Note: the PDK is modified. The flow below ran on IHP SG13G2 with a modified .lib file, in which the cells' delays, pin capacitances and power were randomly rescaled. The results are therefore not those of the original IHP SG13G2. The other PDK files (.lef, .gds, wire RC) are unchanged.

$ cat config.mk
export PLATFORM = ihp-sg13g2
export DESIGN_NAME = feature_feeder
export DESIGN_NICKNAME = d
export VERILOG_FILES = /design/src/rtl/feature_feeder.sv
export SDC_FILE = /design/constraint.sdc
export NUM_CORES = 1
export LEC_CHECK = 0
export ABC_CLOCK_PERIOD_IN_PS = 1900
export BUFFER_PORTS_ARGS = -buffer_cell sg13g2_buf_1
export CORE_AREA = 18 18 89 92
export DETAILED_ROUTE_END_ITERATION = 16
export DIE_AREA = 0 0 107 110
export LIB_FILES = /design/modified/sg13g2_stdcell_typ_1p20V_25C.lib
export PLACE_DENSITY = 0.71
export SLEW_MARGIN = 20
export SYNTH_ARGS = -nofsm -noshare
export SYNTH_HDL_FRONTEND = slang
export SYNTH_SLANG_ARGS = --single-unit
$ cat constraint.sdc
create_clock -name clk -period 1.9 [get_ports clk]
set_input_delay 0 -clock clk [delete_from_list [all_inputs] [get_ports clk]]
set_output_delay 0 -clock clk [all_outputs]
set_load 0.01 [all_outputs]
$ cat src/rtl/feature_feeder.sv
// Serial-to-parallel feature loader that restarts a classifier and captures its prediction after LATENCY cycles.
// Optional: define FEATURE_FEEDER_COUNT_EN to add the 16-bit inf_count handshake counter output.

module feature_slot #(
  parameter int W = 4
) (
  input  logic         clk,
  input  logic         rst,
  input  logic         we,
  input  logic [W-1:0] d,
  output logic [W-1:0] q
);
  always_ff @(posedge clk) begin
    if (rst)     q <= '0;
    else if (we) q <= d;
  end
endmodule

module feature_feeder #(
  parameter int FEAT_CNT  = 4,
  parameter int FEAT_BITS = 4,
  parameter int CLASS_CNT = 4,
  parameter int LATENCY   = 16,
  localparam int PRED_W   = $clog2(CLASS_CNT)
) (
  input  logic                          clk,
  input  logic                          rst,
  input  logic                          in_valid,
  output logic                          in_ready,
  input  logic [FEAT_BITS-1:0]          in_feature,
  output logic [FEAT_CNT*FEAT_BITS-1:0] features,
  output logic                          core_rst,
  input  logic [PRED_W-1:0]             core_prediction,
  output logic                          out_valid,
  input  logic                          out_ready,
`ifdef FEATURE_FEEDER_COUNT_EN
  output logic [15:0]                   inf_count,
`endif
  output logic [PRED_W-1:0]             out_class
);
  localparam int IDX_W = $clog2(FEAT_CNT + 1);
  localparam int CNT_W = $clog2(LATENCY + 1);
  localparam logic [IDX_W-1:0] LAST_IDX = IDX_W'(FEAT_CNT - 1);
  localparam logic [CNT_W-1:0] CNT_LAST = CNT_W'(LATENCY - 1);

  typedef enum logic [1:0] {LOAD, RUN, HOLD} state_t;

  state_t           state, state_nx;
  logic [IDX_W-1:0] idx;
  logic [CNT_W-1:0] cnt;
  logic             acc, last_feat, cnt_done, out_hs;

  assign in_ready  = (state == LOAD);
  assign core_rst  = (state == LOAD);
  assign out_valid = (state == HOLD);
  assign acc       = in_valid && in_ready;
  assign last_feat = (idx == LAST_IDX);
  assign cnt_done  = (cnt == CNT_LAST);
  assign out_hs    = out_valid && out_ready;

  always_comb begin
    state_nx = state;
    case (state)
      LOAD:    if (acc && last_feat) state_nx = RUN;
      RUN:     if (cnt_done)         state_nx = HOLD;
      HOLD:    if (out_hs)           state_nx = LOAD;
      default:                       state_nx = LOAD;
    endcase
  end

  always_ff @(posedge clk) begin
    if (rst) begin
      state     <= LOAD;
      idx       <= '0;
      cnt       <= '0;
      out_class <= '0;
    end else begin
      state <= state_nx;
      case (state)
        LOAD: if (acc) begin
          idx <= last_feat ? '0 : idx + IDX_W'(1);
          if (last_feat) cnt <= '0;
        end
        RUN: begin
          cnt <= cnt + CNT_W'(1);
          if (cnt_done) out_class <= core_prediction;
        end
        default: ;
      endcase
    end
  end

  // One slot per feature; slots not rewritten keep their previous value.
  for (genvar i = 0; i < FEAT_CNT; i++) begin : g_slot
    feature_slot #(.W(FEAT_BITS)) u_slot (
      .clk (clk),
      .rst (rst),
      .we  (acc && (idx == IDX_W'(i))),
      .d   (in_feature),
      .q   (features[i*FEAT_BITS +: FEAT_BITS])
    );
  end

`ifdef FEATURE_FEEDER_COUNT_EN
  always_ff @(posedge clk) begin
    if (rst)         inf_count <= '0;
    else if (out_hs) inf_count <= inf_count + 16'd1;
  end
`endif
endmodule
$ cat ihp-sg13g2_excerpts/config.mk
# Excerpt of ihp-sg13g2/config.mk
# The design's config.mk overrides what is set with ?=.
export DONT_USE_CELLS += \
sg13g2_lgcp_1 \
sg13g2_sighold \
sg13g2_slgcp_1 \
sg13g2_dfrbp_2
export IO_PLACER_V ?= Metal2
export IO_PLACER_H ?= Metal3
export MIN_ROUTING_LAYER    ?= Metal2
export MAX_ROUTING_LAYER    ?= Metal5
$ cat ihp-sg13g2_excerpts/tech.lef
# Excerpt of ihp-sg13g2/lef/sg13g2_tech.lef
LAYER Metal2
  TYPE ROUTING ;
  DIRECTION VERTICAL ;
  PITCH 0.48 ;
  WIDTH 0.20 ;
END Metal2
LAYER Metal3
  TYPE ROUTING ;
  DIRECTION HORIZONTAL ;
  PITCH 0.42 ;
  WIDTH 0.20 ;
END Metal3
LAYER Metal4
  TYPE ROUTING ;
  DIRECTION VERTICAL ;
  PITCH 0.48 ;
  WIDTH 0.20 ;
END Metal4
LAYER Metal5
  TYPE ROUTING ;
  DIRECTION HORIZONTAL ;
  PITCH 0.42 ;
  WIDTH 0.20 ;
END Metal5
# Excerpt of ihp-sg13g2/lef/sg13g2_stdcell.lef
SITE CoreSite
  CLASS CORE ;
  SIZE 0.48 BY 3.78 ;
END CoreSite
$ cat ihp-sg13g2_excerpts/setRC.tcl
# Excerpt of ihp-sg13g2/setRC.tcl
# Resistance in kohm and capacitance in pF, per um of wire. Final timing uses extracted values instead.
set_layer_rc -layer Metal2 -resistance 2.53519E-03 -capacitance 1.69121E-04
set_layer_rc -layer Metal3 -resistance 1.54329E-03 -capacitance 1.82832E-04
set_layer_rc -layer Metal4 -resistance 6.31424E-04 -capacitance 1.66454E-04
set_layer_rc -layer Metal5 -resistance 6.84051E-04 -capacitance 8.57431E-05
set_wire_rc -signal -resistance 2.07259E-03 -capacitance 1.73072E-04
set_wire_rc -clock -resistance 2.48603E-03 -capacitance 1.44812E-04
$ cat ihp-sg13g2_excerpts/modified/cells.lib
/* modified .lib: these are not the original PDK's values */
/* An excerpt, not the whole library; the values are the modified ones that the flow read. It holds,
   for a selection of cell families, the type with the most total area after synthesis of the first
   run. Some cells of the worst setup path after synthesis of the first run are included. Some of
   that path's arcs have their delay table, with only the index points near the path's slews and
   loads. Of an arc's conditions, only those that set its delay on the path are kept. Further tables
   are examples, with their first few index points only. Other cells, attributes and tables are
   omitted. */
/* /design/modified/sg13g2_stdcell_typ_1p20V_25C.lib (modified) */
library (sg13g2_stdcell_typ_1p20V_25C) {
  delay_model : table_lookup;
  capacitive_load_unit (1,pf);
  leakage_power_unit : "1pW";
  time_unit : "1ns";
  voltage_unit : "1V";
  input_threshold_pct_fall : 50;
  input_threshold_pct_rise : 50;
  nom_voltage : 1.2;
  output_threshold_pct_fall : 50;
  output_threshold_pct_rise : 50;
  slew_lower_threshold_pct_fall : 20;
  slew_lower_threshold_pct_rise : 20;
  slew_upper_threshold_pct_fall : 80;
  slew_upper_threshold_pct_rise : 80;
  power_lut_template (POWER_7x7ds1) {
    variable_1 : input_transition_time;
    variable_2 : total_output_net_capacitance;
  }
  lu_table_template (TIMING_DELAY_7x7ds1) {
    variable_1 : input_net_transition;
    variable_2 : total_output_net_capacitance;
  }
  power_lut_template (passive_POWER_7x1ds1) {
    variable_1 : input_transition_time;
  }
  cell (sg13g2_a21oi_1) {
    area : 9.072;
    cell_leakage_power : 131.649;
    pin (Y) {
      direction : "output";
      function : "!((A1*A2)+B1)";
      timing () {
        related_pin : "A1";
        timing_sense : negative_unate;
        timing_type : combinational;
        cell_rise (TIMING_DELAY_7x7ds1) {
          index_1 ("0.0186, 0.0966");
          index_2 ("0.001, 0.0234, 0.039");
          values ( \
            "0.0445647, 0.169768, 0.255299", \
            "0.0690154, 0.200604, 0.286538" \
          );
        }
      }
    }
    pin (A1) {
      direction : "input";
      capacitance : 0.00319476;
    }
    pin (A2) {
      direction : "input";
      capacitance : 0.00323246;
    }
    pin (B1) {
      direction : "input";
      capacitance : 0.00305099;
    }
  }
  cell (sg13g2_and4_2) {
    area : 16.3296;
    cell_leakage_power : 204.062;
    pin (X) {
      direction : "output";
      function : "(A*B*C*D)";
      timing () {
        related_pin : "A";
        timing_sense : positive_unate;
        timing_type : combinational;
        cell_rise (TIMING_DELAY_7x7ds1) {
          index_1 ("0.0186, 0.0966, 0.174");
          index_2 ("0.001, 0.0468");
          values ( \
            "0.21056, 0.35783", \
            "0.257854, 0.405447", \
            "0.299728, 0.448453" \
          );
        }
      }
    }
    pin (A) {
      direction : "input";
      capacitance : 0.00294335;
    }
    pin (B) {
      direction : "input";
      capacitance : 0.0030908;
    }
    pin (C) {
      direction : "input";
      capacitance : 0.00308808;
    }
    pin (D) {
      direction : "input";
      capacitance : 0.0030964;
    }
  }
  cell (sg13g2_buf_1) {
    area : 7.2576;
    cell_leakage_power : 120.246;
    pin (X) {
      direction : "output";
      function : "A";
    }
    pin (A) {
      direction : "input";
      capacitance : 0.00242183;
    }
  }
  cell (sg13g2_buf_4) {
    area : 14.5152;
    pin (X) {
      direction : "output";
      function : "A";
      timing () {
        related_pin : "A";
        timing_sense : positive_unate;
        timing_type : combinational;
        cell_fall (TIMING_DELAY_7x7ds1) {
          index_1 ("0.0186, 0.0966, 0.174");
          index_2 ("0.001, 0.0936, 0.156");
          values ( \
            "0.0711868, 0.144376, 0.184747", \
            "0.113823, 0.188163, 0.228712", \
            "0.141958, 0.218676, 0.259189" \
          );
        }
      }
    }
    pin (A) {
      direction : "input";
      capacitance : 0.0039613;
    }
  }
  cell (sg13g2_dfrbpq_1) {
    area : 48.9888;
    cell_leakage_power : 576.883;
    pin (Q) {
      direction : "output";
      function : "IQ";
      timing () {
        related_pin : "CLK";
        timing_sense : non_unate;
        timing_type : rising_edge;
        cell_fall (TIMING_DELAY_7x7ds1) {
          index_1 ("0.0186, 0.0966");
          index_2 ("0.001, 0.0234");
          values ( \
            "0.199028, 0.269762", \
            "0.247543, 0.31844" \
          );
        }
      }
    }
    pin (CLK) {
      direction : "input";
      capacitance : 0.00285277;
      internal_power () {
        rise_power (passive_POWER_7x1ds1) {
          index_1 ("0.0186, 0.0966, 0.174");
          values ( \
            "0.0118201, 0.0114067, 0.011435" \
          );
        }
      }
    }
    pin (D) {
      direction : "input";
      capacitance : 0.00146221;
    }
    pin (RESET_B) {
      direction : "input";
      capacitance : 0.00523926;
    }
    ff (IQ,IQN) {
      clear : "RESET_B'";
      clocked_on : "CLK";
      next_state : "D";
    }
  }
  cell (sg13g2_inv_1) {
    area : 5.4432;
    cell_leakage_power : 51.0326;
    pin (Y) {
      direction : "output";
      function : "!(A)";
      timing () {
        related_pin : "A";
        timing_sense : negative_unate;
        timing_type : combinational;
        cell_rise (TIMING_DELAY_7x7ds1) {
          index_1 ("0.0186, 0.0966");
          index_2 ("0.001, 0.0234");
          values ( \
            "0.0195365, 0.0806521", \
            "0.0378417, 0.12101" \
          );
        }
      }
    }
    pin (A) {
      direction : "input";
      capacitance : 0.00387106;
    }
  }
  cell (sg13g2_mux2_1) {
    area : 18.144;
    cell_leakage_power : 263.583;
    pin (X) {
      direction : "output";
      function : "(!S*A0)+(S*A1)";
      timing () {
        related_pin : "S";
        timing_sense : negative_unate;
        timing_type : combinational;
        when : "(A0 * !A1)";
        cell_rise (TIMING_DELAY_7x7ds1) {
          index_1 ("0.0186, 0.0966, 0.174");
          index_2 ("0.001, 0.0234, 0.039");
          values ( \
            "0.160631, 0.256878, 0.317597", \
            "0.20692, 0.303311, 0.364049", \
            "0.235706, 0.332061, 0.39269" \
          );
        }
      }
      internal_power () {
        related_pin : "S";
        rise_power (POWER_7x7ds1) {
          index_1 ("0.0186, 0.0966, 0.174");
          index_2 ("0.001, 0.0234, 0.039");
          values ( \
            "0.00989368, 0.0103085, 0.0103385", \
            "0.00979412, 0.0101879, 0.0102516", \
            "0.00976011, 0.0100768, 0.0101439" \
          );
        }
      }
    }
    pin (A0) {
      direction : "input";
      capacitance : 0.00330885;
    }
    pin (A1) {
      direction : "input";
      capacitance : 0.00343269;
    }
    pin (S) {
      direction : "input";
      capacitance : 0.00600987;
    }
  }
  cell (sg13g2_nand2_1) {
    area : 7.2576;
    cell_leakage_power : 107.244;
    pin (Y) {
      direction : "output";
      function : "!(A*B)";
    }
    pin (A) {
      direction : "input";
      capacitance : 0.00285707;
    }
    pin (B) {
      direction : "input";
      capacitance : 0.00294834;
    }
  }
  cell (sg13g2_nand4_1) {
    area : 10.8864;
    pin (Y) {
      direction : "output";
      function : "!(A*B*C*D)";
      timing () {
        related_pin : "C";
        timing_sense : negative_unate;
        timing_type : combinational;
        cell_fall (TIMING_DELAY_7x7ds1) {
          index_1 ("0.174, 0.3294");
          index_2 ("0.001, 0.0234, 0.039");
          values ( \
            "0.101893, 0.259931, 0.362534", \
            "0.123867, 0.298793, 0.404671" \
          );
        }
      }
    }
    pin (A) {
      direction : "input";
      capacitance : 0.00284232;
    }
    pin (B) {
      direction : "input";
      capacitance : 0.00298024;
    }
    pin (C) {
      direction : "input";
      capacitance : 0.00299878;
    }
    pin (D) {
      direction : "input";
      capacitance : 0.00296935;
    }
  }
  cell (sg13g2_nor2b_1) {
    area : 9.072;
    cell_leakage_power : 173.243;
    pin (Y) {
      direction : "output";
      function : "!(A+!B_N)";
      timing () {
        related_pin : "B_N";
        timing_sense : positive_unate;
        timing_type : combinational;
        cell_rise (TIMING_DELAY_7x7ds1) {
          index_1 ("0.0186, 0.0966");
          index_2 ("0.001, 0.0234");
          values ( \
            "0.108555, 0.30683", \
            "0.159198, 0.357847" \
          );
        }
      }
      internal_power () {
        related_pin : "B_N";
        rise_power (POWER_7x7ds1) {
          index_1 ("0.0186, 0.0966");
          index_2 ("0.001, 0.0234, 0.039");
          values ( \
            "0.00323072, 0.00335457, 0.00334572", \
            "0.00315695, 0.00331547, 0.00338484" \
          );
        }
      }
    }
    pin (A) {
      direction : "input";
      capacitance : 0.00298195;
    }
    pin (B_N) {
      direction : "input";
      capacitance : 0.00231125;
    }
  }
  cell (sg13g2_o21ai_1) {
    area : 9.072;
    cell_leakage_power : 184.894;
    pin (Y) {
      direction : "output";
      function : "!((A1+A2)*B1)";
      timing () {
        related_pin : "A1";
        timing_sense : negative_unate;
        timing_type : combinational;
        cell_rise (TIMING_DELAY_7x7ds1) {
          index_1 ("0.0186, 0.0966");
          index_2 ("0.001, 0.0234, 0.039");
          values ( \
            "0.0541416, 0.181138, 0.268097", \
            "0.0772321, 0.207386, 0.294574" \
          );
        }
      }
    }
    pin (A1) {
      direction : "input";
      capacitance : 0.00340527;
    }
    pin (A2) {
      direction : "input";
      capacitance : 0.00337401;
    }
    pin (B1) {
      direction : "input";
      capacitance : 0.00324173;
    }
  }
  cell (sg13g2_or2_1) {
    area : 9.072;
    cell_leakage_power : 117.193;
    pin (X) {
      direction : "output";
      function : "(A+B)";
      timing () {
        related_pin : "A";
        timing_sense : positive_unate;
        timing_type : combinational;
        cell_rise (TIMING_DELAY_7x7ds1) {
          index_1 ("0.0186, 0.0966, 0.174");
          index_2 ("0.001, 0.0234, 0.039");
          values ( \
            "0.0851137, 0.184735, 0.250319", \
            "0.141231, 0.241642, 0.307306", \
            "0.17742, 0.279145, 0.344747" \
          );
        }
      }
    }
    pin (A) {
      direction : "input";
      capacitance : 0.00320937;
    }
    pin (B) {
      direction : "input";
      capacitance : 0.00298626;
    }
  }
  cell (sg13g2_tiehi) {
    area : 7.2576;
    cell_leakage_power : 90.5831;
    pin (L_HI) {
      direction : "output";
      function : "1";
    }
  }
  cell (sg13g2_xnor2_1) {
    area : 14.5152;
    cell_leakage_power : 157.761;
    pin (Y) {
      direction : "output";
      function : "!(A^B)";
      timing () {
        related_pin : "A";
        timing_sense : non_unate;
        timing_type : combinational;
        cell_rise (TIMING_DELAY_7x7ds1) {
          index_1 ("0.0186, 0.0966");
          index_2 ("0.001, 0.0234");
          values ( \
            "0.0625555, 0.214377", \
            "0.0942285, 0.25137" \
          );
        }
      }
    }
    pin (A) {
      direction : "input";
      capacitance : 0.00826403;
    }
    pin (B) {
      direction : "input";
      capacitance : 0.00747982;
    }
  }
}
Results with the modified .lib:
* After elaboration in Yosys (flattened, before gate mapping)
Index checks and enable logic that the tools add are counted.
Word-level totals: bits of input ports 10, register bits 28
Cells by class: equality and inequality tests 11, mux-type cells 8, add/sub/neg operators 2, reduce and logical (&&, ||, !) cells 13
Operators by type and width (count):
- $mux 5 | 2
- $pmux 5 s2 | 1
- $ne 2x1->1 const B | 4
- $eq 3x2->1 const B | 2
- $logic_and 1x1->1 | 6
- $mux 2 | 3
- $pmux 2 s3 | 1
- $reduce_and 3->1 | 2
- $add 5x1->5 const B | 1
- $eq 5x4->1 const B | 1
- $reduce_and 2->1 | 2
- $add 3x1->3 const B | 1
- $eq 3x1->1 const B | 1
- $logic_not 3->1 | 1
- $mux 3 | 1
- $eq 2x1->1 const B | 1
- $eq 2x2->1 const B | 1
- $logic_not 2->1 | 1
- $ne 2x2->1 const B | 1
- $reduce_bool 2->1 | 1

* Depth between registers and ports, before layout
Gate-level depths: netlist of the first run.
depth after elaboration 5, mapped depth 5

* Hierarchy
A second synthesis of the first run with hierarchy kept.
Second synthesis, totals: cell total of the unflattened synthesis 143, area total of the unflattened synthesis 2369.6 um^2
By module, submodules not included:
- feature_slot | times used 4, area each 304.8 um^2, cells an instance 17
- feature_feeder | times used 1, area each 1150.3 um^2, cells an instance 75

* Worst setup path after synthesis of the first run
OpenSTA, ideal clock, no wires.
path type flip-flop to flip-flop, start point register state[0], end point register g_slot[1].u_slot.q[0], setup slack 0.652 ns, stages on the path, launching flop included 6, arrival time 1.075 ns, data required time 1.728 ns, buffers on the path 1, library setup time 0.172 ns, cell sequence dfrbpq_1 -> nor2_2 -> nand4_1 -> buf_4 -> mux2_1 -> nor2b_1
On the way: longest elaborated chain between the ends 3
RTL lines:
- start: declaration | RTL line 48 | state_t state, state_nx;
- start signal: assignment | RTL line 78 | state <= state_nx;
- $logic_not 2->1
- via core_rst | RTL line 32 | output logic core_rst,
- $logic_and 1x1->1 | RTL line 56 | assign acc = in_valid && in_ready;
- $logic_and 1x1->1 | RTL line 98 | .we (acc && (idx == IDX_W'(i))),
- end signal: assignment | RTL line 14 | if (rst) q <= '0;
- end signal: assignment | RTL line 15 | else if (we) q <= d;
- end: declaration | RTL line 11 | output logic [W-1:0] q
The timed path passes the listed nets, and every way through them passes these cells. A chain may end at the register's enable or synchronous reset.

* Worst setup path after layout of the first run
start point register state[0], end point register g_slot[2].u_slot.q[3]
On the way: longest elaborated chain between the ends 3
RTL lines:
- $logic_not 2->1 | RTL line 53 | assign in_ready = (state == LOAD);
- $logic_and 1x1->1 | RTL line 56
- $logic_and 1x1->1 | RTL line 98
- end signal: assignment | RTL line 14
- end signal: assignment | RTL line 15
- end: declaration | RTL line 11
Every way passes these cells.

* Cells and area after synthesis of the first run, for the excerpt's cell types
Instances and area:
- dfrbpq_1 | count 28, area of all instances 1371.7 um^2
- mux2_1 | count 10, area of all instances 181.4 um^2
- nor2b_1 | count 13, area of all instances 117.9 um^2
- a21oi_1 | count 11, area of all instances 99.8 um^2
- nand2_1 | count 13, area of all instances 94.3 um^2
- xnor2_1 | count 4, area of all instances 58.1 um^2
- nand4_1 | count 4, area of all instances 43.5 um^2
- buf_1 | count 5, area of all instances 36.3 um^2
- buf_4 | count 2, area of all instances 29.0 um^2
- or2_1 | count 2, area of all instances 18.1 um^2
- and4_2 | count 1, area of all instances 16.3 um^2
- inv_1 | count 3, area of all instances 16.3 um^2
- o21ai_1 | count 1, area of all instances 9.1 um^2
- tiehi | count 1, area of all instances 7.3 um^2
- types not in the excerpt (13) | count 29, area of all instances 286.7 um^2
- all cells | count 127, area of all instances 2385.9 um^2

* Worst setup path after synthesis of the first run, arc by arc
OpenSTA, ideal clock, no wires.
Start of the path: path type flip-flop to flip-flop, clock arrival at the launching flip-flop 0.0000 ns
Arc by arc:
- dfrbpq_1 | pins CLK->Q, transitions rise->fall, slew at the input 0.0000 ns, output load 0.0191 pF, cell delay 0.2445 ns, arrival at the output 0.2445 ns
- nor2_2 | pins A->Y, transitions fall->rise, slew at the input 0.0855 ns, output load 0.0373 pF, cell delay 0.2620 ns, arrival at the output 0.5065 ns
- nand4_1 | pins C->Y, transitions rise->fall, slew at the input 0.2599 ns, output load 0.0038 pF, cell delay 0.1349 ns, arrival at the output 0.6414 ns
- buf_4 | pins A->X, transitions fall->fall, slew at the input 0.0842 ns, output load 0.0238 pF, cell delay 0.1253 ns, arrival at the output 0.7667 ns
- mux2_1 | pins S->X, transitions fall->rise, slew at the input 0.0398 ns, output load 0.0023 pF, cell delay 0.1790 ns, arrival at the output 0.9457 ns
- nor2b_1 | pins B_N->Y, transitions rise->rise, slew at the input 0.0446 ns, output load 0.0014 pF, cell delay 0.1294 ns, arrival at the output 1.0751 ns
At the end point: arrival time 1.0751 ns, data required time 1.7275 ns, setup slack 0.6524 ns

Results with the modified .lib:
==> results of run 1 <==
-- worst max-delay path: stages, from the launching register on --
cell      delay (ns)
dfrbpq_1        0.30
nor2_2          0.18
nand4_1         0.33
mux2_1          0.30
nor2b_1         0.19
-- per-stage QoR --
stage                     utilization  area (um2)  worst slack, ns  std cells
final                           0.567        2880            0.419        188
after global routing            0.567        2880            0.319        188
after CTS                       0.567        2880            0.405        188
after detailed placement        0.544        2750            0.437        180
after global placement          0.544        2750            0.559        180
after floorplan                     -        2580            0.652        154
-- area by class of cell --
| type | instances | area [um2] | share of cell area |
|---|---|---|---|
| Timing Repair Buffer | 37 | 296 | 0.103 |
| Sequential cell | 28 | 1370 | 0.477 |
| Clock buffer | 5 | 72.6 | 0.0252 |
| Tie cell | 28 | 203 | 0.0707 |
| Inverter | 3 | 16.3 | 0.00568 |
| Multi-Input combinational cell | 87 | 916 | 0.319 |
-- flip-flops by register name, indices dropped and copies added (netlist names) --
register / cells
cnt: 5
g_slot.u_slot.q: 16
state: 2
idx: 3
out_class: 2
-- worst paths after layout --
kind                                             from                     to  depth (start not counted)
worst min-delay path                    in_feature[1]  g_slot[0].u_slot.q[1]                          3
worst min register to register  g_slot[3].u_slot.q[2]  g_slot[3].u_slot.q[2]                          2
worst max register to register               state[0]  g_slot[2].u_slot.q[3]                          4
worst max-delay path                         state[0]  g_slot[2].u_slot.q[3]                          4
-- logic make-up after synthesis --
group / count (synthesis) / synth area share
mux: 10 / 0.0760
simple gates: 59 / 0.226
xor+xnor: 5 / 0.0304
compound gates: 13 / 0.0517
other cells: 1 / 0.00304
flops: 28 / 0.575
buf+inv: 11 / 0.0380
-- repair_timing --
item / in CTS / in global routing
hold buffers: 3 / 0
gates resized for setup: 0 / 0
endpoints found under the hold margin: 4 / 0
-- synthesized netlist by cell type --
cell type / number
a21oi_1: 11
a221oi_1: 1
and2_1: 1
and4_1: 1
and4_2: 1
buf_1: 5
buf_2: 1
buf_4: 2
dfrbpq_1: 28
inv_1: 3
mux2_1: 10
nand2_1: 13
nand2b_1: 8
nand3_1: 4
nand3b_1: 1
nand4_1: 4
nor2_1: 5
nor2_2: 1
nor2b_1: 13
nor2b_2: 1
nor3_1: 3
nor3_2: 1
o21ai_1: 1
or2_1: 2
tiehi: 1
xnor2_1: 4
xor2_1: 1
-- power by group through the flow --
| stage | combinational, W | sequential (W) | clock, W |
|---|---|---|---|
| after floorplan | 0.0000516 | 0.000896 | 0 |
| after global placement | 0.0000724 | 0.000895 | 0 |
| after detailed placement | 0.0000741 | 0.000895 | 0 |
| after CTS | 0.0000789 | 0.000881 | 0.000241 |
| after global routing | 0.0000873 | 0.000881 | 0.000264 |
| final | 0.0000790 | 0.000881 | 0.000236 |
-- metal layers --
layer   track usage  vias up  part of all wire
Metal5            0        -                 0
Metal4            0        0             0.024
Metal3       0.0762       16              0.41
Metal2        0.144      450              0.56
Metal1            -      539                 -
==> results_dict.tcl, run 1 <==
set metrics [dict create \
    fin_nets 200 \
    htreeDepth 2 \
    hold_viol 0 \
    run_status "finished, final reports clean" \
    combPwrFrac 0.066 \
    grt_pass1_wl_um 6670 \
    core_um2 5070 \
    gp_congestion 0.492 \
    postCtsSetupRepairBufs 0 \
    drive_gt1_frac 0.0479 \
    worst_pin_slew_ns 0.345 \
    antenna_found_initial 0 \
    n_tap_cell 0 \
    ys_top_cells_by_area "dfrbpq_1 57%, mux2_1 7.6%, nor2b_1 4.9%, a21oi_1 4.2%, nand2_1 4.0%" \
    seq_power_share 0.737 \
    drc 0 \
    layout_commonest_cell "buf_1" \
    grt_pass1_vias 1035 \
    die-area_um2 11800 \
    clk_latency_ns 0.23 \
    power_w 0.00120 \
    cp.arrival_ns 1.53 \
    path_max_fanout 6 \
    rsz0062_at_grt "false" \
    synth_seq_cells 28 \
    critical_path_required_ns 1.95 \
    p_int_w 0.00102 \
    fillerInstances 285 \
    drt_first_pass_iters 4 \
    wirelength_um 4160 \
    start_util 0.471 \
    wl_metal2_um 2340 \
    max_cap_viol_count 0 \
    fmax_mhz 675 \
    finalSetupTns_ns 0 \
    ys_types 27 \
    grt_overflow 0 \
    fin_skew_ns 0.00378 \
    cts_buffer_depth 2 \
    reg2reg_slack_ns 0.42 \
    boundaryPins 31 \
    synth_top_area_cell "dfrbpq_1" \
    synth_area_um2 2390 \
    cts_sinks 28 \
    die_height_um 110 \
    critPathCaptureType "register" \
    synthToLayoutAreaGrowth_pct 20.5 \
    finalSetupViolCount 0 \
    tritoncts "built" \
    p_per_area_nw_per_um2 416 \
    leakage_nw 216 \
    post-route-period-util 0.780 \
    drt_iter0_drc 94 \
    drv_fanout 0 \
    numCtsBuffers 5 \
    vdd_drop_max_mv 3.00 \
    place.detailed.hpwl_um 3300 \
    cts.clk_slew.worst_paths_ns 0.06 \
    synth_top_area_share 0.575 \
    clock-root-buffer "buf_4" \
    hold_ws_ns 0.00256 \
    path_class "reg -> reg" \
    fp.dieW_um 107 \
    via_count 1005 \
    wl_per_cell_um 22.1 \
    layout_common_cells "34 x buf_1, 28 x dfrbpq_1, 28 x tiehi" \
    grt_usage 0.0534 \
    postSynthCellCount 127 \
    io_buffers 30 \
    power_frac_clock 0.197 \
    dr_wl_metal3_um 1720 \
    vias_per_cell 5.35 \
    synth-seq-area-share 0.575 \
    rows 19 \
    routed-wl-metal4_um 100 \
    worstHoldPathType "in -> reg" \
    syn_area_per_cell_um2 18.8 \
    slew_headroom 0.862 \
    fin_crit_ns 1.48 \
    start_kind "register" \
    p_sw_frac 0.146 \
    p_switching_w 0.000174 \
    diodes 0 \
    antenna_left 0 \
    finalMaxSlewViolations 0 \
    grt_max_degree 9 \
    synth-warning-count 1 \
]
No activity file was read; power rests on OpenSTA's default activity.
==> run 2: changes to the inputs <==
Settings changed: ABC_CLOCK_PERIOD_IN_PS 1900 to 1450.
Clock period 1.9 ns to 1.45 ns, I/O delays scaled along.
Results with the modified .lib:
==> run 2 against run 1 <==
Non-clock buffer count is 3 higher; hold slack better by 0.0032 ns; utilization is 0.32 points higher; die area stayed put; total power is 30% higher; combinational power is 30% higher; critical endpoint is now g_slot[2].u_slot.q[2]; largest cell class unchanged.
==> results_dict.tcl, run 2 (synthesized netlist as in run 1, its figures left out) <==
set metrics [dict create \
    run_status "finished, final reports clean" \
    fin_nets 203 \
    slew_headroom 0.874 \
    fin_skew_ns 0.00317 \
    grt_overflow 0 \
    rr_worst_depth 5 \
    vdd_drop_max_mv 2.00 \
    finalMaxSlewViolations 0 \
    cts.clk_slew.worst_paths_ns 0.05 \
    wl_per_cell_um 20.6 \
    drc 0 \
    die_height_um 110 \
    vias_per_cell 5.17 \
    layout_common_cells "36 x buf_1, 28 x dfrbpq_1, 28 x tiehi" \
    drv_fanout 0 \
    leakage_nw 214 \
    path_class "reg -> reg" \
    grt_max_degree 9 \
    grt_pass1_wl_um 6530 \
    antenna_left 0 \
    io_buffers 30 \
    fp.dieW_um 107 \
    grt_usage 0.0510 \
    boundaryPins 31 \
    p_per_area_nw_per_um2 538 \
    post-route-period-util 0.907 \
    wirelength_um 3940 \
    critical_path_required_ns 1.50 \
    fillerInstances 287 \
    drt_iter0_drc 46 \
    cp.arrival_ns 1.36 \
    fmax_mhz 760 \
    max_cap_viol_count 0 \
    finalSetupViolCount 0 \
    critPathCaptureType "register" \
    via_count 987 \
    power_w 0.00156 \
    crit_chain "nor2_2 > nand4_1 > buf_2 > mux2_1 > nor2b_1" \
    core_um2 5070 \
    n_tap_cell 0 \
    reg2reg_to "g_slot[2].u_slot.q[2]" \
    start_util 0.471 \
    rsz0062_at_grt "false" \
    grt_pass1_vias 1078 \
    whs_endpoint "g_slot[3].u_slot.q[2]" \
    fin_crit_ns 1.32 \
    synthToLayoutAreaGrowth_pct 21.2 \
    start_kind "register" \
    reg.largest.list "g_slot.u_slot.q: 16 flops, cnt: 5 flops, idx: 3 flops" \
    worst_pin_slew_ns 0.316 \
    die-area_um2 11800 \
    gp_congestion 0.492 \
    numCtsBuffers 5 \
    worstHoldPathType "in -> reg" \
    cts_buffer_depth 2 \
    drt_first_pass_iters 4 \
    clk_latency_ns 0.23 \
    tritoncts "built" \
    min_path_cells 3 \
    worstHoldStart "in_feature[2]" \
    rows 19 \
    antenna_found_initial 0 \
    crit_path_top_delay_cell "dfrbpq_1" \
    place.detailed.hpwl_um 3190 \
    wl_metal2_um 2160 \
    r2r-start "state[1]" \
    finalSetupTns_ns 0 \
    dr_wl_metal3_um 1710 \
    largest-register "g_slot.u_slot.q" \
    htreeDepth 2 \
    hold_viol 0 \
    cts_sinks 28 \
    layout_commonest_cell "buf_1" \
    hold_ws_ns 0.00581 \
    diodes 0 \
    slowest_delay_ns 0.30 \
    path_max_fanout 6 \
    critical_path_buf_inv_count 1 \
    reg2reg_slack_ns 0.13 \
    drive_gt1_frac 0.0576 \
    clock-root-buffer "buf_4" \
    postLayoutCoreUtil 0.571 \
    routed-wl-metal4_um 65 \
    largest_reg_flops 16 \
    cp_top_family "simple AND/OR/NAND/NOR gates" \
]
run 2: worst register-to-register path, stage delays in order (launching register included):
cell      delay, ns
dfrbpq_1       0.30
nor2_2         0.21
nand4_1        0.12
buf_2          0.15
mux2_1         0.21
nor2b_1        0.15
run 2: where the power goes:
| group | internal [W] | switching (W) | total, W |
|---|---|---|---|
| logic | 0.0000479 | 0.0000546 | 0.000103 |
| clock network | 0.000148 | 0.000151 | 0.000299 |
| registers | 0.00114 | 0.0000108 | 0.00116 |
| total | 0.00134 | 0.000216 | 0.00156 |
run 2: layout make-up:
class / count / area (um2) / share of cell area
Timing Repair Buffer: 40 / 312 / 0.108
Clock buffer: 5 / 72.6 / 0.0251
Multi-Input combinational cell: 87 / 916 / 0.317
Tie cell: 28 / 203 / 0.0703
Sequential cell: 28 / 1370 / 0.474
Inverter: 3 / 16.3 / 0.00565
run 2: worst max-delay path by stage:
stage,slack (ns),start,cells past startpoint,to
after floorplan,0.20,state[0],5,g_slot[1].u_slot.q[0]
after global placement,0.14,state[0],5,g_slot[2].u_slot.q[2]
after detailed placement,0.10,state[0],5,g_slot[2].u_slot.q[1]
after CTS,0.07,state[0],5,g_slot[2].u_slot.q[2]
after global routing,0.03,state[1],5,g_slot[1].u_slot.q[1]
final,0.13,state[1],5,g_slot[2].u_slot.q[2]
run 2: routing by layer:
metal | track usage | vias to the layer above | part of all wire
Metal4 | 0.00199 | 0 | 0.016
Metal3 | 0.0762 | 10 | 0.43
Metal2 | 0.131 | 429 | 0.55
Metal5 | 0 | - | 0
Metal1 | - | 548 | -
run 2: stage by stage:
step	cell area, um2	setup slack (ns)	cells
detailed placement	2780	0.103	183
global placement	2780	0.138	183
floorplan	2580	0.202	154
global route	2890	0.0269	191
CTS	2880	0.0685	190
finish	2890	0.135	191
run 2: what timing repair did:
action	in CTS	in global routing
hold buffers	2	0
setup endpoints to repair	0	4
hold endpoints to repair	2	0
gates resized for setup	0	2
setup buffers	0	1
==> run 3: changes to the inputs <==
Settings changed: ABC_AREA set to 1, CORE_AREA 18 18 89 92 to 18 18 91 94, DIE_AREA 0 0 107 110 to 0 0 109 112.
Results with the modified .lib:
==> run 3 against run 2 <==
Worst setup slack better by 0.082 ns; register-to-register slack better by 0.08 ns; sequential cell count unchanged; synthesized cell count up 38%; clock skew up 0.0038 ns; routed wire length up 9.2%; sequential power about the same; largest cell class unchanged; largest power group unchanged.
==> results_dict.tcl, run 3 <==
set metrics [dict create \
    grt_max_degree 9 \
    drv_fanout 0 \
    tritoncts "built" \
    cp.arrival_ns 1.32 \
    crit_chain "inv_4 > nand3_1 > inv_2 > nand3_1 > buf_1 > a21oi_1 > o21ai_1 > inv_1" \
    p_per_area_nw_per_um2 503 \
    drive_gt1_frac 0.0579 \
    grt_usage 0.0530 \
    reg.largest.list "g_slot.u_slot.q: 16 flops, cnt: 5 flops, idx: 3 flops" \
    vdd_drop_max_mv 4.70 \
    synth_top_area_cell "dfrbpq_1" \
    crit_path_top_delay_cell "dfrbpq_1" \
    vias_per_cell 4.91 \
    hold_viol 0 \
    fmax_mhz 811 \
    path_class "reg -> reg" \
    synth_area_um2 2530 \
    gp_congestion 0.492 \
    dp_worst_setup_slack_ns 0.285 \
    io_buffers 30 \
    power_frac_clock 0.196 \
    drc 0 \
    drt_first_pass_iters 4 \
    critical_path_buf_inv_count 4 \
    largest_reg_flops 16 \
    max_cap_viol_count 0 \
    clock-root-buffer "buf_4" \
    die-area_um2 12200 \
    numCtsBuffers 5 \
    drt_iter0_drc 62 \
    grt_pass1_wl_um 7060 \
    core_um2 5210 \
    synthFlopType "dfrbpq_1" \
    place.detailed.hpwl_um 3320 \
    worstHoldPathType "in -> reg" \
    clk_latency_ns 0.23 \
    seq_power_share 0.740 \
    combPwrFrac 0.063 \
    power_w 0.00155 \
    wl_per_cell_um 17.8 \
    final_cells 242 \
    syn_area_per_cell_um2 14.5 \
    rsz0062_at_grt "false" \
    placed_cell_area_um2 2910 \
    synth_seq_cells 28 \
    fp.dieW_um 109 \
    layout_common_cells "42 x inv_1, 35 x buf_1, 32 x nand2_1" \
    multi_input_area_um2 815 \
    post-synth-top-count-cell "inv_1" \
    wirelength_um 4310 \
    slowest_delay_ns 0.29 \
    fin_skew_ns 0.00694 \
    start_util 0.487 \
    dp_cells 230 \
    finalMaxSlewViolations 0 \
    p_switching_w 0.000228 \
    p_sw_frac 0.146 \
    largest-register "g_slot.u_slot.q" \
    seq_area_um2 1380 \
    slew_headroom 0.873 \
    cts.clk_slew.worst_paths_ns 0.06 \
    post-route-period-util 0.850 \
    finalSetupViolCount 0 \
    die_height_um 112 \
    p_int_w 0.00133 \
    htreeDepth 2 \
    boundaryPins 31 \
    ys_types 16 \
    synth_commonest_cells "42 x inv_1, 32 x nand2_1, 28 x dfrbpq_1" \
    fillerInstances 300 \
    critical_path_required_ns 1.54 \
    leakage_nw 205 \
    via_count 1188 \
    synthToLayoutAreaGrowth_pct 22.0 \
    finalWorstSetupSlack_ns 0.217 \
    run_status "finished, final reports clean" \
    diodes 0 \
    cts_sinks 28 \
    worst_pin_slew_ns 0.318 \
    antenna_left 0 \
    cpMostUsedCell "nand3_1" \
    fin_crit_ns 1.23 \
    synth_top_area_share 0.541 \
    critPathCaptureType "register" \
    path_max_fanout 8 \
    grt_pass1_vias 1183 \
    n_tap_cell 0 \
    fin_nets 254 \
    start_kind "register" \
    ys_top_cells_by_area "dfrbpq_1 54%, nand2_1 9.2%, inv_1 9.0%, nand3_1 5.7%, o21ai_1 5.4%" \
    antenna_found_initial 0 \
    rows 19 \
    synth-seq-area-share 0.541 \
    cts_buffer_depth 2 \
    layout_commonest_cell "inv_1" \
    cp_top_family "buffers and inverters" \
    grt_overflow 0 \
    final_cell_area_um2 3090 \
    synth-warning-count 1 \
    finalSetupTns_ns 0 \
    postSynthCellCount 175 \
]
==> run 3: power groups by stage <==
| stage | combinational [W] | clock (W) | sequential, W |
|---|---|---|---|
| 2_1_floorplan | 0.0000556 | 0 | 0.00117 |
| 3_3_place_gp | 0.0000857 | 0 | 0.00117 |
| 3_5_place_dp | 0.0000858 | 0 | 0.00117 |
| 4_1_cts | 0.0000979 | 0.000317 | 0.00115 |
| 5_1_grt | 0.000113 | 0.000346 | 0.00115 |
| 6_report | 0.0000984 | 0.000305 | 0.00115 |
==> run 3: path summary, 6_finish.rpt <==
check             cells after the start  slack (ns)                    end          startpoint
hold reg to reg                       2        0.34                 idx[2]              idx[2]
hold / removal                        4        0.02           out_class[1]  core_prediction[1]
setup / recovery                      8        0.22  g_slot[3].u_slot.q[3]            state[1]
setup reg to reg                      8        0.22  g_slot[3].u_slot.q[3]            state[1]
==> run 3: timing repair <==
action / CTS / global route
setup endpoints to repair: 0 / 1
setup buffers: 0 / 1
gates resized for setup: 0 / 2
hold buffers: 7 / 0
hold endpoints to repair: 7 / 0
==> run 3: cells by family (layout without fill, tap and decap cells) <==
kind of cell / after synthesis / in the layout / share of synthesized area
AND/OR/NAND/NOR: 65 / 65 / 0.218
AO/OA/AOI/OAI: 28 / 28 / 0.103
flip-flops: 28 / 28 / 0.541
other: 1 / 28 / 0.00286
buffers and inverters: 53 / 93 / 0.135
==> run 3: area by class of cell <==
class,count,share of cell area
repair buffers,41,0.114
flip-flops and latches,28,0.445
inverters,47,0.0891
multi-input cells,93,0.263
tie cells,28,0.0657
clock buffers,5,0.0235
==> run 3: metrics by stage <==
| step | hold WS (ns) | util |
|---|---|---|
| 6_report | 0.0177 | 0.594 |
| 5_1_grt | 0.00752 | 0.594 |
| 2_1_floorplan | 0.134 | - |
| 3_3_place_gp | 0.225 | 0.559 |
| 4_1_cts | 0.00587 | 0.595 |
| 3_5_place_dp | 0.226 | 0.559 |
==> run 3: tightest hold or removal path: cells and delay by family <==
kind | cells | cell delay, ns
simple gates | 2 | 0.12
buf+inv | 2 | 0.09
==> run 3: routing by layer <==
layer,global-route usage,wire length (um),vias to the layer above
Metal4,0,81,0
Metal3,0.0806,1830,18
Metal1,-,-,670
Metal5,0,0,-
Metal2,0.140,2390,500
